<file path="src/rtl/xtal_osc_16m_supervisor_pkg.sv">
// rtl/xtal_osc_16m_supervisor_pkg.sv - state encoding and default constants for the 16 MHz crystal supervisor
package xtal_osc_16m_supervisor_pkg;

    typedef enum logic [2:0] {
        ST_OFF     = 3'd0,
        ST_START   = 3'd1,
        ST_MEASURE = 3'd2,
        ST_READY   = 3'd3,
        ST_STDBY   = 3'd4,
        ST_FAULT   = 3'd5
    } sup_state_t;

    localparam int unsigned DEF_STARTUP_CYC = 65536;
    localparam int unsigned DEF_WIN_CYC     = 1024;
    localparam int unsigned DEF_EDGE_MIN    = 320;
    localparam int unsigned DEF_EDGE_MAX    = 336;
    localparam int unsigned DEF_GOOD_WINS   = 4;
    localparam int unsigned DEF_LOSS_CYC    = 16;
    localparam int unsigned DEF_RETRY_MAX   = 3;
    localparam int unsigned DEF_CNTW        = 16;

    // Counter width able to hold values 0..max_val, never narrower than one bit.
    function automatic int unsigned cnt_width(input int unsigned max_val);
        return (max_val > 1) ? $clog2(max_val + 1) : 1;
    endfunction

endpackage

</file>
<file path="src/rtl/xtal_edge_sync.sv">
// rtl/xtal_edge_sync.sv - 2-FF synchronizer plus registered rising-edge pulse for the crystal output
module xtal_edge_sync (
    input  logic clk,
    input  logic resetn,
    input  logic d_async,
    output logic edge_pulse
);

    logic meta_q;
    logic sync_q;
    logic sync_d_q;

    always_ff @(posedge clk or negedge resetn) begin
        if (!resetn) begin
            meta_q     <= 1'b0;
            sync_q     <= 1'b0;
            sync_d_q   <= 1'b0;
            edge_pulse <= 1'b0;
        end else begin
            meta_q     <= d_async;
            sync_q     <= meta_q;
            sync_d_q   <= sync_q;
            edge_pulse <= sync_q & ~sync_d_q;
        end
    end

endmodule

</file>
<file path="src/rtl/xtal_osc_16m_supervisor.sv">
// rtl/xtal_osc_16m_supervisor.sv - crystal enable/standby control, frequency qualification and loss monitor
module xtal_osc_16m_supervisor
    import xtal_osc_16m_supervisor_pkg::*;
#(
    parameter int unsigned STARTUP_CYC = DEF_STARTUP_CYC,
    parameter int unsigned WIN_CYC     = DEF_WIN_CYC,
    parameter int unsigned EDGE_MIN    = DEF_EDGE_MIN,
    parameter int unsigned EDGE_MAX    = DEF_EDGE_MAX,
    parameter int unsigned GOOD_WINS   = DEF_GOOD_WINS,
    parameter int unsigned LOSS_CYC    = DEF_LOSS_CYC,
    parameter int unsigned RETRY_MAX   = DEF_RETRY_MAX,
    parameter int unsigned CNTW        = DEF_CNTW
) (
    input  logic            clk,
    input  logic            resetn,
    input  logic            en_req,
    input  logic            stdby_req,
    input  logic            xtal_dout,
    output logic            xtal_ena,
    output logic            xtal_stdby,
    output logic            clk_ready,
    output logic            fault,
    output logic [2:0]      state,
    output logic [CNTW-1:0] edge_count
);

    localparam int unsigned TMAX = (STARTUP_CYC > WIN_CYC) ? STARTUP_CYC : WIN_CYC;
    localparam int unsigned TW   = cnt_width(TMAX - 1);
    localparam int unsigned GW   = cnt_width(GOOD_WINS);
    localparam int unsigned LW   = cnt_width(LOSS_CYC);
    localparam int unsigned RW   = cnt_width(RETRY_MAX);

    sup_state_t     st;
    logic [TW-1:0]  timer;
    logic [CNTW-1:0] edge_cnt;
    logic [GW-1:0]  good_cnt;
    logic [LW-1:0]  loss_cnt;
    logic [RW-1:0]  retry_cnt;

    logic           edge_pulse;
    logic [CNTW-1:0] edge_sum;
    logic           win_end;
    logic           start_done;
    logic           in_range;
    logic           loss_hit;
    logic           retry_exhausted;

    xtal_edge_sync u_edge_sync (
        .clk        (clk),
        .resetn     (resetn),
        .d_async    (xtal_dout),
        .edge_pulse (edge_pulse)
    );

    // edge_sum already includes an edge landing on the closing cycle of a window.
    always_comb begin
        edge_sum        = edge_cnt;
        if (edge_pulse && (edge_cnt != {CNTW{1'b1}})) begin
            edge_sum = edge_cnt + CNTW'(1);
        end
        win_end         = (timer == TW'(WIN_CYC - 1));
        start_done      = (timer == TW'(STARTUP_CYC - 1));
        in_range        = (edge_sum >= CNTW'(EDGE_MIN)) && (edge_sum <= CNTW'(EDGE_MAX));
        loss_hit        = !edge_pulse && (loss_cnt == LW'(LOSS_CYC - 1));
        retry_exhausted = (retry_cnt == RW'(RETRY_MAX));
    end

    assign state = st;

    always_ff @(posedge clk or negedge resetn) begin
        if (!resetn) begin
            st         <= ST_OFF;
            timer      <= '0;
            edge_cnt   <= '0;
            good_cnt   <= '0;
            loss_cnt   <= '0;
            retry_cnt  <= '0;
            xtal_ena   <= 1'b0;
            xtal_stdby <= 1'b0;
            clk_ready  <= 1'b0;
            fault      <= 1'b0;
            edge_count <= '0;
        end else if (!en_req) begin
            st         <= ST_OFF;
            timer      <= '0;
            retry_cnt  <= '0;
            xtal_ena   <= 1'b0;
            xtal_stdby <= 1'b0;
            clk_ready  <= 1'b0;
            fault      <= 1'b0;
        end else begin
            case (st)
                ST_OFF: begin
                    st       <= ST_START;
                    timer    <= '0;
                    xtal_ena <= 1'b1;
                end

                ST_START: begin
                    timer <= timer + TW'(1);
                    if (start_done) begin
                        st       <= ST_MEASURE;
                        timer    <= '0;
                        edge_cnt <= '0;
                        good_cnt <= '0;
                    end
                end

                ST_MEASURE: begin
                    edge_cnt <= edge_sum;
                    timer    <= timer + TW'(1);
                    if (win_end) begin
                        edge_count <= edge_sum;
                        edge_cnt   <= '0;
                        timer      <= '0;
                        if (in_range) begin
                            if (good_cnt == GW'(GOOD_WINS - 1)) begin
                                st        <= ST_READY;
                                clk_ready <= 1'b1;
                                retry_cnt <= '0;
                                loss_cnt  <= '0;
                            end else begin
                                good_cnt <= good_cnt + GW'(1);
                            end
                        end else if (retry_exhausted) begin
                            st       <= ST_FAULT;
                            xtal_ena <= 1'b0;
                            fault    <= 1'b1;
                        end else begin
                            st        <= ST_START;
                            retry_cnt <= retry_cnt + RW'(1);
                        end
                    end
                end

                ST_READY: begin
                    edge_cnt <= edge_sum;
                    timer    <= timer + TW'(1);
                    loss_cnt <= edge_pulse ? '0 : loss_cnt + LW'(1);
                    if (win_end) begin
                        edge_count <= edge_sum;
                        edge_cnt   <= '0;
                        timer      <= '0;
                    end
                    // Loss or a bad window outranks a standby request.
                    if (loss_hit || (win_end && !in_range)) begin
                        clk_ready <= 1'b0;
                        timer     <= '0;
                        if (retry_exhausted) begin
                            st       <= ST_FAULT;
                            xtal_ena <= 1'b0;
                            fault    <= 1'b1;
                        end else begin
                            st        <= ST_START;
                            retry_cnt <= retry_cnt + RW'(1);
                        end
                    end else if (stdby_req) begin
                        st         <= ST_STDBY;
                        clk_ready  <= 1'b0;
                        xtal_stdby <= 1'b1;
                    end
                end

                ST_STDBY: begin
                    if (!stdby_req) begin
                        st         <= ST_START;
                        timer      <= '0;
                        xtal_stdby <= 1'b0;
                    end
                end

                ST_FAULT: begin
                    xtal_ena <= 1'b0;
                    fault    <= 1'b1;
                end

                default: begin
                    st <= ST_OFF;
                end
            endcase
        end
    end

endmodule

</file>
<file path="config.mk">
export PLATFORM = asap7
export DESIGN_NAME = xtal_osc_16m_supervisor
export DESIGN_NICKNAME = d
export VERILOG_FILES = /design/src/rtl/xtal_osc_16m_supervisor_pkg.sv /design/src/rtl/xtal_edge_sync.sv /design/src/rtl/xtal_osc_16m_supervisor.sv
export SDC_FILE = /design/constraint.sdc
export NUM_CORES = 1
export LEC_CHECK = 0
export ABC_AREA = 1
export BUFFER_PORTS_ARGS = -buffer_cell BUFx4_ASAP7_75t_R
export CAP_MARGIN = 20
export CORE_MARGIN = 2
export CORE_UTILIZATION = 50
export CORNER = TC
export CTS_CLUSTER_SIZE = 40
export DETAILED_ROUTE_END_ITERATION = 6
export PLACE_DENSITY = 0.77
export SETUP_SLACK_MARGIN = 20.0
export SLEW_MARGIN = 20
export SYNTH_ARGS = -nofsm -noshare
export SYNTH_HDL_FRONTEND = slang
export SYNTH_SLANG_ARGS = --single-unit
</file>
<file path="constraint.sdc">
# times in ps, capacitances in fF
create_clock -name clk -period 470 [get_ports clk]
set_clock_uncertainty 5 [all_clocks]
set_input_delay 94 -clock clk [delete_from_list [all_inputs] [get_ports clk]]
set_output_delay 94 -clock clk [all_outputs]
set_load 0.5 [all_outputs]
</file>
<file path="asap7_excerpts/config.mk">
# From asap7/config.mk (excerpt)
# The design's config.mk overrides what is set with ?=.
export DONT_USE_CELLS          = *x1p*_ASAP7* *xp*_ASAP7*
export DONT_USE_CELLS          += SDF* ICG*
export IO_PLACER_H             ?= M4
export IO_PLACER_V             ?= M5
export MIN_ROUTING_LAYER       ?= M2
export MIN_CLK_ROUTING_LAYER   ?= M4
export MAX_ROUTING_LAYER       ?= M7
</file>
<file path="asap7_excerpts/tech.lef">
# From asap7/lef/asap7_tech_1x_201209.lef (excerpt)
LAYER M2
  TYPE ROUTING ;
  DIRECTION HORIZONTAL ;
  WIDTH 0.018 ;
  PITCH 0.045 0.036 ;
END M2
LAYER M3
  TYPE ROUTING ;
  DIRECTION VERTICAL ;
  PITCH 0.036 ;
  WIDTH 0.018 ;
END M3
LAYER M4
  TYPE ROUTING ;
  DIRECTION HORIZONTAL ;
  PITCH 0.048 ;
  WIDTH 0.024 ;
END M4
LAYER M5
  TYPE ROUTING ;
  DIRECTION VERTICAL ;
  PITCH 0.048 ;
  WIDTH 0.024 ;
END M5
LAYER M6
  TYPE ROUTING ;
  DIRECTION HORIZONTAL ;
  PITCH 0.064 ;
  WIDTH 0.032 ;
END M6
LAYER M7
  TYPE ROUTING ;
  DIRECTION VERTICAL ;
  PITCH 0.064 ;
  WIDTH 0.032 ;
  TYPE ROUTING ;
  DIRECTION VERTICAL ;
END M7
# From asap7/lef/asap7sc7p5t_28_R_1x_220121a.lef (excerpt)
SITE asap7sc7p5t
  CLASS CORE ;
  SIZE 0.054 BY 0.270 ;
END asap7sc7p5t
</file>
<file path="asap7_excerpts/setRC.tcl">
# From asap7/setRC.tcl (excerpt)
# kohm/um and fF/um, for estimates until the routed wires are extracted.
set_layer_rc -layer M2 -resistance 4.62311E-02 -capacitance 1.84542E-01
set_layer_rc -layer M3 -resistance 3.63251E-02 -capacitance 1.53955E-01
set_layer_rc -layer M4 -resistance 2.03083E-02 -capacitance 1.89434E-01
set_layer_rc -layer M5 -resistance 1.93005E-02 -capacitance 1.71593E-01
set_layer_rc -layer M6 -resistance 1.18619E-02 -capacitance 1.76146E-01
set_layer_rc -layer M7 -resistance 1.25311E-02 -capacitance 1.47030E-01
set_wire_rc -signal -resistance 3.23151E-02 -capacitance 1.73323E-01
set_wire_rc -clock -resistance 5.13971E-02 -capacitance 1.44549E-01
</file>
<file path="asap7_excerpts/cells.lib">
/* Excerpt of the cell library that the flow read, with its values unchanged. It holds, for a
   selection of cell families, the type with the most instances after synthesis (run 1). It also
   covers part of the worst setup path after synthesis (run 1). Some of that path's arcs have their
   delay table, with only the index points near the path's slews and loads. Further tables are
   examples, with their first few index points only. All files have the units and conditions of the
   first. Other cells, attributes and tables are omitted. */
/* asap7/lib/NLDM/asap7sc7p5t_AO_RVT_TT_nldm_211120.lib.gz */
library (asap7sc7p5t_AO_RVT_TT_nldm_211120) {
  delay_model : table_lookup;
  capacitive_load_unit (1,ff);
  leakage_power_unit : "1pW";
  time_unit : "1ps";
  voltage_unit : "1V";
  nom_temperature : 25;
  nom_voltage : 0.7;
  operating_conditions (PVT_0P7V_25C) {
    process : 1;
    temperature : 25;
    voltage : 0.7;
  }
  lu_table_template (delay_template_7x7_x1) {
    variable_1 : input_net_transition;
    variable_2 : total_output_net_capacitance;
  }
  cell (AOI21x1_ASAP7_75t_R) {
    area : 0.11664;
    pin (Y) {
      direction : output;
      function : "(!A1 * !B) + (!A2 * !B)";
      max_capacitance : 23.04;
      timing () {
        related_pin : "A2";
        timing_sense : negative_unate;
        timing_type : combinational;
        cell_rise (delay_template_7x7_x1) {
          index_1 ("10, 20");
          index_2 ("0.72, 1.44, 2.88, 5.76, 11.52");
          values ( \
            "11.6247, 14.4887, 20.0967, 31.2791, 53.5571", \
            "14.1163, 17.1697, 22.8172, 33.9947, 56.2696" \
          );
        }
      }
    }
    pin (A1) {
      direction : input;
      capacitance : 1.11252;
    }
    pin (A2) {
      direction : input;
      capacitance : 0.963289;
    }
    pin (B) {
      direction : input;
      capacitance : 1.13437;
    }
  }
}
/* asap7/lib/NLDM/asap7sc7p5t_INVBUF_RVT_TT_nldm_220122.lib.gz */
library (asap7sc7p5t_INVBUF_RVT_TT_nldm_211120) {
  lu_table_template (delay_template_7x7_x1) {
    variable_1 : input_net_transition;
    variable_2 : total_output_net_capacitance;
  }
  cell (BUFx6f_ASAP7_75t_R) {
    area : 0.1458;
    pin (Y) {
      direction : output;
      function : "A";
      max_capacitance : 184.32;
      timing () {
        related_pin : "A";
        timing_sense : positive_unate;
        timing_type : combinational;
        cell_rise (delay_template_7x7_x1) {
          index_1 ("20, 40, 80, 160");
          index_2 ("2.88, 5.76, 11.52");
          values ( \
            "19.7255, 22.1322, 26.3731", \
            "24.7103, 27.1907, 31.4782", \
            "31.5073, 34.1041, 38.4662", \
            "40.4254, 43.3018, 47.886" \
          );
        }
      }
    }
    pin (A) {
      direction : input;
      capacitance : 1.20287;
    }
  }
  cell (INVx1_ASAP7_75t_R) {
    area : 0.04374;
    leakage_power () {
      value : 51.1588;
    }
    pin (Y) {
      direction : output;
      function : "!A";
      max_capacitance : 46.08;
      timing () {
        related_pin : "A";
        timing_sense : negative_unate;
        timing_type : combinational;
        cell_fall (delay_template_7x7_x1) {
          index_1 ("10, 20, 40");
          index_2 ("0.72, 1.44, 2.88");
          values ( \
            "7.71302, 10.1596, 14.8368", \
            "10.1061, 13.3743, 18.4017", \
            "13.269, 17.8226, 24.5832" \
          );
        }
      }
    }
    pin (A) {
      direction : input;
      capacitance : 0.619928;
    }
  }
}
/* asap7/lib/NLDM/asap7sc7p5t_OA_RVT_TT_nldm_211120.lib.gz */
library (asap7sc7p5t_OA_RVT_TT_nldm_211120) {
  lu_table_template (delay_template_7x7_x1) {
    variable_1 : input_net_transition;
    variable_2 : total_output_net_capacitance;
  }
  cell (OAI21x1_ASAP7_75t_R) {
    area : 0.11664;
    leakage_power () {
      value : 140.085;
    }
    pin (Y) {
      direction : output;
      function : "(!A1 * !A2) + (!B)";
      max_capacitance : 46.08;
      timing () {
        related_pin : "A2";
        timing_sense : negative_unate;
        timing_type : combinational;
        cell_rise (delay_template_7x7_x1) {
          index_1 ("10, 20, 40");
          index_2 ("1.44, 2.88, 5.76, 11.52");
          values ( \
            "14.5349, 20.1832, 31.3675, 53.6559", \
            "17.2087, 22.8561, 34.0502, 56.3046", \
            "21.4119, 27.9083, 39.3948, 61.8334" \
          );
        }
      }
    }
    pin (A1) {
      direction : input;
      capacitance : 1.1124;
    }
    pin (A2) {
      direction : input;
      capacitance : 0.952497;
    }
    pin (B) {
      direction : input;
      capacitance : 1.25069;
    }
  }
}
/* asap7/lib/NLDM/asap7sc7p5t_SEQ_RVT_TT_nldm_220123.lib */
library (asap7sc7p5t_SEQ_RVT_TT_nldm_220123) {
  lu_table_template (delay_template_7x7) {
    variable_1 : input_net_transition;
    variable_2 : total_output_net_capacitance;
  }
  power_lut_template (passive_power_template_7x1) {
    variable_1 : input_transition_time;
  }
  cell (DFFASRHQNx1_ASAP7_75t_R) {
    area : 0.37908;
    leakage_power () {
      value : 288.555;
    }
    pin (QN) {
      direction : output;
      function : "IQN";
      max_capacitance : 46.08;
      timing () {
        related_pin : "CLK";
        timing_sense : non_unate;
        timing_type : rising_edge;
        cell_rise (delay_template_7x7) {
          index_1 ("5, 10");
          index_2 ("2.88, 5.76, 11.52");
          values ( \
            "65.0016, 79.1087, 103.387", \
            "66.7304, 80.8384, 105.117" \
          );
        }
      }
    }
    pin (CLK) {
      direction : input;
      capacitance : 0.462899;
      internal_power () {
        when : "(!D * !RESETN * !SETN * !QN)";
        rise_power (passive_power_template_7x1) {
          index_1 ("5, 10, 20");
          values ( \
            "0.267014, 0.264108, 0.259228" \
          );
        }
      }
    }
    pin (D) {
      direction : input;
      capacitance : 0.561679;
    }
    pin (RESETN) {
      direction : input;
      capacitance : 0.73979;
    }
    pin (SETN) {
      direction : input;
      capacitance : 1.07945;
    }
    ff (IQN,IQNN) {
      clear : "!SETN";
      clocked_on : "CLK";
      next_state : "!D";
      preset : "!RESETN";
    }
  }
}
/* asap7/lib/NLDM/asap7sc7p5t_SIMPLE_RVT_TT_nldm_211120.lib.gz */
library (asap7sc7p5t_SIMPLE_RVT_TT_nldm_211120) {
  lu_table_template (delay_template_7x7_x1) {
    variable_1 : input_net_transition;
    variable_2 : total_output_net_capacitance;
  }
  cell (NAND2x1_ASAP7_75t_R) {
    area : 0.08748;
    leakage_power () {
      value : 91.2355;
    }
    pin (Y) {
      direction : output;
      function : "(!A) + (!B)";
      max_capacitance : 46.08;
    }
    pin (A) {
      direction : input;
      capacitance : 0.990183;
    }
    pin (B) {
      direction : input;
      capacitance : 0.990331;
    }
  }
  cell (NAND2x2_ASAP7_75t_R) {
    area : 0.1458;
    pin (Y) {
      direction : output;
      function : "(!A) + (!B)";
      max_capacitance : 92.16;
      timing () {
        related_pin : "A";
        timing_sense : negative_unate;
        timing_type : combinational;
        cell_rise (delay_template_7x7_x1) {
          index_1 ("10, 20, 40");
          index_2 ("1.44, 2.88, 5.76");
          values ( \
            "12.0015, 14.9962, 20.89", \
            "15.6461, 18.69, 24.5359", \
            "21.1904, 25.2834, 32.0861" \
          );
        }
      }
    }
    pin (A) {
      direction : input;
      capacitance : 1.92205;
    }
    pin (B) {
      direction : input;
      capacitance : 2.03952;
    }
  }
  cell (NOR2x1_ASAP7_75t_R) {
    area : 0.08748;
    leakage_power () {
      value : 82.0628;
    }
    pin (Y) {
      direction : output;
      function : "(!A * !B)";
      max_capacitance : 46.08;
    }
    pin (A) {
      direction : input;
      capacitance : 1.00136;
    }
    pin (B) {
      direction : input;
      capacitance : 1.01718;
    }
  }
  cell (NOR3x1_ASAP7_75t_R) {
    area : 0.16038;
    pin (Y) {
      direction : output;
      function : "(!A * !B * !C)";
      max_capacitance : 46.08;
      timing () {
        related_pin : "B";
        timing_sense : negative_unate;
        timing_type : combinational;
        cell_fall (delay_template_7x7_x1) {
          index_1 ("20, 40");
          index_2 ("0.72, 1.44");
          values ( \
            "15.4353, 18.0565", \
            "20.5131, 23.8804" \
          );
        }
      }
    }
    pin (A) {
      direction : input;
      capacitance : 1.31584;
    }
    pin (B) {
      direction : input;
      capacitance : 1.27821;
    }
    pin (C) {
      direction : input;
      capacitance : 1.2352;
    }
  }
}
</file>
**Use of the excerpt's cells after synthesis (run 1)**

Cells by type:

| library cell | number | area of all instances (µm²) |
|---|---|---|
| INVx1 | 94 | 4.112 |
| NAND2x1 | 78 | 6.823 |
| DFFASRHQNx1 | 69 | 26.157 |
| NOR2x1 | 60 | 5.249 |
| OAI21x1 | 59 | 6.882 |
| AOI21x1 | 27 | 3.149 |
| NAND2x2 | 8 | 1.166 |
| NOR3x1 | 7 | 1.123 |
| BUFx6f | 6 | 0.875 |
| types not in the excerpt (21) | 196 | 20.062 |
| total | 604 | 75.597 |

**Cell delays on the worst setup path before layout (run 1)**

OpenSTA, ideal clock, no wires.

- Kind: reg2reg
- Launch clock arrival: 0.0 ps

Arc by arc:

| library cell | arc | transitions | slew at the input (ps) | fanout | output load (fF) | cell delay (ps) |
|---|---|---|---|---|---|---|
| DFFASRHQNx1 | CLK to QN | rise to rise | 0.0 | 4 | 4.96 | 73.5 |
| NOR2x2 | A to Y | rise to fall | 56.6 | 5 | 5.06 | 30.3 |
| NAND2x2 | A to Y | fall to rise | 32.5 | 3 | 3.90 | 25.1 |
| NOR2x2 | A to Y | rise to fall | 28.5 | 5 | 4.61 | 22.0 |
| AOI21x1 | A1 to Y | fall to rise | 24.7 | 3 | 2.92 | 23.5 |
| BUFx6f | A to Y | rise to rise | 34.2 | 10 | 9.97 | 28.9 |
| XOR2x2 | A to Y | rise to fall | 19.4 | 3 | 3.40 | 34.3 |
| NAND2x2 | A to Y | fall to rise | 19.1 | 2 | 1.73 | 15.9 |
| INVx1 | A to Y | rise to fall | 16.6 | 1 | 0.96 | 10.3 |
| AOI21x1 | A2 to Y | fall to rise | 10.9 | 2 | 2.19 | 17.7 |
| NOR3x1 | B to Y | rise to fall | 26.8 | 1 | 0.95 | 18.1 |
| OAI21x1 | A2 to Y | fall to rise | 18.2 | 5 | 5.42 | 32.2 |
| NOR2x2 | B to Y | rise to fall | 55.2 | 2 | 1.91 | 18.9 |
| AOI21x1 | A2 to Y | fall to rise | 19.6 | 7 | 6.92 | 38.4 |
| BUFx6f | A to Y | rise to rise | 66.4 | 10 | 9.52 | 34.6 |
| OAI21x1 | A2 to Y | rise to fall | 19.8 | 1 | 0.56 | 10.5 |

- Data arrival time: 434.1 ps
- Required time: 456.5 ps
- Path slack: 22.4 ps

==> results of run 1 <==
cell type report:
type | instances | area (µm²) | area share
inverters | 98 | 4.34 | 0.0495
repair buffers | 68 | 6.46 | 0.0736
well taps | 88 | 2.57 | 0.0292
clock inverters | 7 | 1.40 | 0.0159
tie cells | 69 | 3.02 | 0.0344
flip-flops and latches | 69 | 26.2 | 0.298
clock buffers | 9 | 0.919 | 0.0105
multi-input cells | 411 | 42.9 | 0.489
registers in the layout, summed over array words and instances (netlist names), 2 cells and up:
name        cells
edge_cnt       16
edge_count     16
good_cnt        3
loss_cnt        5
retry_cnt       2
state           3
timer          16
critical path, cell delays in order (launching register included):
cell and delay [ps]:
DFFASRHQNx1 74, NOR2x1 28, NAND2x2 17, NOR2x2 19
AOI21x1 24, BUFx3 31, NAND2x1 17, OAI21x1 23
INVx1 24, NOR3x1 23, NAND3x1 32, NAND2x2 20
AND2x2 30, NAND2x1 22, NAND2x1 16, OAI21x1 9
stage by stage:
stage / std cells / setup WS (ps) / total power, mW / utilization / area, µm²
5_1_grt: 819 / 17.7 / 0.816 / 0.605 / 87.8
6_report: 819 / 34.8 / 0.783 / 0.605 / 87.8
4_1_cts: 806 / 21.3 / 0.778 / 0.595 / 86.3
3_3_place_gp: 784 / 18.0 / 0.646 / 0.575 / 83.4
3_5_place_dp: 784 / 8.48 / 0.652 / 0.575 / 83.4
2_1_floorplan: 672 / 22.4 / 0.599 / - / 78.6
worst max path at each step:
stage,endpoint,slack [ps]
floorplan,timer[10],22
global placement,timer[0],18
detailed placement,timer[13],8
CTS,good_cnt[2],21
global route,state[2],18
finish,good_cnt[2],35
placed cells by master, fill, tap and decap left out, types with 22 or more instances in the layout:
cell         count
DFFASRHQNx1     69
AO21x1          36
INVx1           94
NOR2x1          59
AND3x1          30
OAI21x1         59
OR3x1           29
TIEHIx1         69
NAND2x1         77
AOI21x1         27
BUFx3           39
AND2x2          22
BUFx4           36
per-layer routing:
metal | track usage | vias to the layer above | routed length [µm]
M7 | 0 | - | 0
M2 | 0.155 | 2950 | 542
M4 | 0.0220 | 33 | 151
M1 | - | 2086 | -
M5 | 0.0154 | 0 | 24
M3 | 0.142 | 292 | 741
M6 | 0 | 0 | 0
report_power, final:
part / internal, mW / leakage [nW] / switching [mW] / total, mW
logic: 0.171 / 57.4 / 0.272 / 0.443
clock network: 0.0449 / 2.06 / 0.0782 / 0.123
registers: 0.175 / 10.2 / 0.0421 / 0.217
total: 0.391 / 69.7 / 0.392 / 0.783
repair_timing:
item,4_1_cts,5_1_grt
cloned,1,1
endpoints found under the setup margin,25,46
pin swaps,1,9
setup buffers,5,12
gates resized for setup,2,8
logic make-up (layout without fill, tap and decap cells):
group,after synthesis,after routing,share of synthesized area
flops,69,69,0.346
simple gates,261,262,0.336
buf+inv,124,182,0.0908
other cells,1,69,0.000579
compound gates,131,131,0.188
xor+xnor,18,18,0.0382
==> run metrics, run 1 <==
status=completed; Final Net Count=731; Max clock buf depth=2; CTS tree=built; relative slew slack=0.428; post-synth top area cell=DFFASRHQNx1; n_diodes=0; row count=44; Worst setup startpoint=edge_cnt[15]; reg-to-reg startpoint=edge_cnt[15]; Worst EP arrival=479 ps; Crit Path Class=reg2reg; HP Start=xtal_dout; CP endpoint kind=flop; share of cells above drive strength 1=0.219; I/O Pins=28; Die W=about 16 µm; RSZ-0062 raised after global routing=yes; total number of vias=5361; Syn Inst Count=604; post-synth design cell area=75.6 µm²; post-DR wirelength/cell=1.78 µm; CORE AREA=approximately 140 µm²; CTS root buf=BUFx4; top-count cell post-synth=INVx1; clock slew at reported path FFs=27 ps; Filler cells=716; fraction of registers with async set/reset=1.00; max cap viols=0; H-tree depth=3; setup TNS=0 ps; TritonCTS Buffers=9; register area share after synthesis=0.346; HPWL after DPL=1120 µm; first-pass GRT wire length=2400 µm; synthesized area per cell=~0.13 µm²; most common library cells after synthesis=94 x INVx1, 78 x NAND2x1, 69 x DFFASRHQNx1; Max IR drop VDD=2.18 mV; path depth of the worst reg2reg path=15; total wire length=approximately 1500 µm; reg-to-reg critical path endpoint=good_cnt[2]; DR pass1 iterations=3; worst hold path class=in2reg; WHS Path Cells=1; Synth top area share=0.346; Die H=between 15 and 20 µm; Hold EP=u_edge_sync.meta_q; Cell variety after synth=30; GR Overflow Total=0; fin crit period=between 400 and 500 ps; R2R Setup Slk=35 ps; hold_ws=~27 ps; vias per cell=between 6 and 7; Clock Latency Late Sink=67 ps; placer's final routability congestion estimate=0.583; count of final hold-check violations=0; Final setup viols=0; startpoint type of the worst setup path=flop; largest net degree at the start of global routing=70; Synth Flop Type=DFFASRHQNx1; Area Overhead vs Synth=16.1%; CP required=514 ps; Hold Buf Count CTS=0; Yosys reg bits=69; DRT antenna net count=0; global-route usage over all layers=0.0691; fmax=2.30 GHz; Initial Util=0.521; DRC=0; Starting DRT DRC Count=~100; Synth area leaders=DFFASRHQNx1 35%, OAI21x1 9.1%, NAND2x1 9.0%, NOR2x1 6.9%, INVx1 5.4%; CTS sink count=69; Synth Warn #=1; port bufs=27; fin. max-slew vios=0; share of the clock period used by the worst path=0.926; CP max FO=5; worst slew pin tran=183 ps; vias in the first global route=4976; DIE AREA=266 µm²; PwrDens=8920 mW/mm²; Static Leak=69.7 nW
(Power assumes the default switching activity.)
==> run 2: changes to the inputs <==
Settings changed: PLACE_DENSITY 0.77 to 0.69.
==> run 2 against run 1 <==
- combinational power grew 1%
- clock power up 12%
- largest power group unchanged
- sequential share of layout area increased by 0.25 points
- count of clock-buffer cells in the layout rose by 4
- via count shrank 0.69%
- worst hold slack better by 4.9 ps
- sequential power about the same
==> run metrics, run 2 (synthesized netlist as in run 1, its figures left out) <==
status=completed; Worst setup startpoint=edge_cnt[1]; Clock Latency Late Sink=between 60 and 70 ps; fin. max-slew vios=0; max cap viols=0; DR pass1 iterations=3; n_diodes=0; CP required=521 ps; row count=44; RSZ-0062 raised after global routing=yes; Psw=381 µW; Sequential Power Share=0.269; Die H=between 15 and 20 µm; Final setup viols=0; CTS root buf=BUFx4; count of final hold-check violations=0; Final Net Count=726; Worst EP arrival=about 490 ps; share of the clock period used by the worst path=0.937; Initial Util=0.521; most common cell after layout, fill and taps aside=INVx1; total wire length=around 1400 µm; Crit Path Class=reg2reg; Setup WS pre-CTS=~17 ps; first-pass GRT wire length=2350 µm; Max clock buf depth=2; CTS sink count=69; H-tree depth=3; clock slew at reported path FFs=~22 ps; Starting DRT DRC Count=between 70 and 80; GR Overflow Total=0; worst hold path class=in2reg; I/O Pins=28; DRT antenna net count=0; share of cells above drive strength 1=0.218; sw frac=0.474; placer's final routability congestion estimate=0.593; CP peak stage delay=70 ps; startpoint type of the worst setup path=flop; Clock power frac=0.172; internal power=422 µW; largest net degree at the start of global routing=70; TritonCTS Buffers=9; fin crit period=440 ps; DIE AREA=266 µm²; Static Leak=69.9 nW; combinational power share=0.559; most frequent cells in the layout=91 x INVx1, 76 x NAND2x1, 69 x DFFASRHQNx1, 69 x TIEHIx1; Hold Buf Count CTS=0; largest registers=edge_cnt: 16 flops, edge_count: 16 flops, timer: 16 flops; critical path, cell by cell=NOR2x2 > NAND2x2 > NOR2x2 > AOI21x1 > BUFx6f > NAND2x1 > NAND2x1 > INVx1 > NAND2x1 > OAI21x1 > NAND3x1 > NAND2x2 > NAND2x2 > NOR2x2 > NAND2x1 > OAI21x1; post-DR wirelength/cell=1.74 µm; Buf/Inv on CP=2; port bufs=27; CP max FO=9; vias per cell=6.54; HP Start=xtal_dout; worst slew pin tran=approximately 180 ps; Max IR drop VDD=2.57 mV; reg-to-reg startpoint=edge_cnt[1]; fmax=2.27 GHz; PwrDens=between 9000 and 10000 mW/mm²; DRC=0; Die W=16.3 µm; CORE AREA=145 µm²; Area Overhead vs Synth=15.2%; Top cell by count, worst path=NAND2x1; CTS tree=built; global-route usage over all layers=0.0668; CP delay by family, top=simple AND/OR/NAND/NOR gates; CP max stage cell=DFFASRHQNx1; HPWL after DPL=1100 µm; relative slew slack=0.447; Final Worst Setup Slack=roughly 30 ps; setup TNS=0 ps; CP endpoint kind=flop; vias in the first global route=4885; total number of vias=~5300
==> run 2: layer usage <==
metal  wire (µm)  track usage
M7             0            0
M4           113       0.0132
M2           572        0.160
M6             0            0
M3           708        0.134
M5            24       0.0159
==> run 2: stage by stage <==
step	instance area (µm²)	power, mW	instances	hold WS (ps)	utilization
4_1_cts	85.6	0.791	801	29.9	0.590
2_1_floorplan	78.6	0.599	672	41.6	-
5_1_grt	87.1	0.836	814	27.1	0.600
6_report	87.1	0.803	814	31.7	0.600
3_5_place_dp	83.6	0.654	785	42.2	0.577
3_3_place_gp	83.6	0.650	785	42.3	0.577
==> run 2: power groups by stage <==
stage                     logic [mW]  clock network, mW  registers, mW
final                          0.449              0.138          0.216
after global routing           0.472              0.146          0.219
after CTS                      0.434              0.140          0.217
after detailed placement       0.434                  0          0.221
after global placement         0.430                  0          0.220
after floorplan                0.383                  0          0.216
==> run 2: what timing repair did <==
| item | in CTS | in global routing |
|---|---|---|
| cloned | 0 | 1 |
| endpoints found under the setup margin | 4 | 53 |
| resized for setup | 0 | 10 |
| hold endpoints to repair | 0 | 0 |
| setup buffers | 0 | 12 |
| pin swaps | 1 | 12 |
==> run 2: worst paths after layout <==
| path | end | slack (ps) | depth (start not counted) |
|---|---|---|---|
| max in group asynchronous | clk_ready | 361 | 1 |
| min in group asynchronous | edge_cnt[8] | 52 | 1 |
| worst min register to register | u_edge_sync.sync_q | 41 | 1 |
| worst max-delay path | loss_cnt[0] | 30 | 16 |
| worst max register to register | loss_cnt[0] | 30 | 16 |
| worst min-delay path | u_edge_sync.meta_q | 32 | 1 |
==> run 2: layout make-up <==
class	count	area, µm²
fillers	809	57.9
multi-input cells	411	42.9
flip-flops and latches	69	26.2
repair buffers	63	6.08
inverters	98	4.39
tie cells	69	3.02
well taps	88	2.57
clock buffers	13	1.74
clock inverters	3	0.262
==> run 3: changes to the inputs <==
Settings changed: CELL_PAD_IN_SITES_DETAIL_PLACEMENT from default to 0, CELL_PAD_IN_SITES_GLOBAL_PLACEMENT from default to 2, CORE_UTILIZATION 50 to 41, PLACE_DENSITY 0.69 to default, PLACE_DENSITY_LB_ADDON from default to 0.1.
==> run 3 against run 2 <==
- design area decreased by 0.33%
- wire length increased by 8.1%
- worst hold slack improved by 0.10 ps
- count of clock-buffer cells in the layout decreased by 1
- via count increased by 0.49%
- power decreased by 2.5%
- critical path type unchanged
- highest routed layer unchanged
==> run metrics, run 3 (synthesized netlist as in run 1, its figures left out) <==
largest registers=edge_cnt: 16 flops, edge_count: 16 flops, timer: 16 flops; GR Overflow Total=0; row count=49; global-route usage over all layers=0.0618; worst hold path class=in2reg; Final setup viols=0; clock slew at reported path FFs=23 ps; Final Net Count=727; Max IR drop VDD=about 2.1 mV; DRC=0; HPWL after DPL=1180 µm; total number of vias=5350; Filler cells=950; cell area after placement=84.0 µm²; CTS sink count=69; Starting DRT DRC Count=105; max cap viols=0; first-pass GRT wire length=2450 µm; fin. max-slew vios=0; post-DR wirelength/cell=1.86 µm; port bufs=27; H-tree depth=3; Crit Path Class=reg2reg; vias per cell=6.49; Clock Latency Late Sink=around 65 ps; Static Leak=69.0 nW; Setup WS pre-CTS=13.2 ps; Final Worst Setup Slack=34.1 ps; status=completed; CTS root buf=BUFx4; share of cells above drive strength 1=0.211; CORE AREA=179 µm²; placer's final routability congestion estimate=0.595; total wire length=1540 µm; share of the clock period used by the worst path=0.927; Area Overhead vs Synth=14.8%; fin area=just under 90 µm²; most frequent cells in the layout=94 x INVx1, 78 x NAND2x1, 69 x DFFASRHQNx1, 69 x TIEHIx1, 61 x NOR2x1; Max clock buf depth=2; worst slew pin tran=204 ps; largest net degree at the start of global routing=70; n_diodes=0; Die H=17.6 µm; most common cell after layout, fill and taps aside=INVx1; CTS tree=built; startpoint type of the worst setup path=flop; CP endpoint kind=flop; fin crit period=about 440 ps; Hold Buf Count CTS=0; fmax=~2.3 GHz; Die W=17.6 µm; PwrDens=roughly 9000 mW/mm²; count of final hold-check violations=0; relative slew slack=0.363; DR pass1 iterations=3; Worst EP arrival=478 ps; Initial Util=0.423; vias in the first global route=~4800; CP required=about 510 ps; CP max FO=4; setup TNS=0 ps; RSZ-0062 raised after global routing=yes; DRT antenna net count=0; DIE AREA=roughly 310 µm²; I/O Pins=28; TritonCTS Buffers=9
run 3: power breakdown:
| part | internal (mW) | total, mW | leakage (nW) | switching, mW |
|---|---|---|---|---|
| combinational | 0.173 | 0.447 | 56.9 | 0.274 |
| clock | 0.0551 | 0.119 | 1.94 | 0.0644 |
| sequential | 0.175 | 0.216 | 10.2 | 0.0404 |
| total | 0.404 | 0.782 | 69.0 | 0.378 |
run 3: final timing paths:
path	cells past startpoint	slack [ps]	to	start
worst max-delay path	15	34	good_cnt[2]	edge_cnt[1]
worst min-delay path	1	32	u_edge_sync.meta_q	xtal_dout
worst max register to register	15	34	good_cnt[2]	edge_cnt[1]
worst min register to register	1	40	u_edge_sync.sync_d_q	u_edge_sync.sync_q
max in group asynchronous	1	349	good_cnt[1]	resetn
min in group asynchronous	1	48	edge_count[11]	resetn
run 3: worst max-delay path, cell delays in order, from the launching register on:
cell and delay (ps):
DFFASRHQNx1 70, NOR2x2 24, BUFx3 24, AND2x2 22
NAND2x1 26, NOR2x1 26, XOR2x2 40, NOR2x1 17
NAND2x1 18, NOR3x1 17, NAND3x1 29, NAND2x2 20
AND2x2 30, NAND2x1 22, NAND2x1 16, OAI21x1 10
run 3: cell type report:
class                           instances  area, µm²  share of cell area
Clock buffer                           12       1.37              0.0158
Clock inverter                          3      0.233             0.00269
Inverter                               98       4.34              0.0501
Multi-Input combinational cell        411       42.6               0.492
Sequential cell                        69       26.2               0.301
Tap cell                               98       2.86              0.0329
Tie cell                               69       3.02              0.0348
Timing Repair Buffer                   64       6.14              0.0707
run 3: per-layer routing:
| metal | vias to the layer above | track usage | wire, µm |
|---|---|---|---|
| M4 | 31 | 0.0156 | 89 |
| M7 | - | 0 | 0 |
| M1 | 2078 | - | - |
| M6 | 0 | 0 | 0 |
| M3 | 194 | 0.116 | 718 |
| M2 | 3047 | 0.155 | 693 |
| M5 | 0 | 0.0140 | 33 |
run 3: stage by stage:
step	util	hold WS (ps)	instances	power [mW]
2_1_floorplan	-	41.6	672	0.599
3_3_place_gp	0.470	43.2	797	0.661
3_5_place_dp	0.470	44.0	797	0.661
4_1_cts	0.480	29.1	813	0.781
5_1_grt	0.486	25.6	824	0.819
6_report	0.486	31.8	824	0.782
run 3: timing repair:
action | in CTS | in global routing
gates cloned | 0 | 1
setup endpoints to repair | 21 | 49
hold endpoints to repair | 0 | 0
gates resized for setup | 0 | 5
setup buffers | 1 | 10
pin swaps | 2 | 6
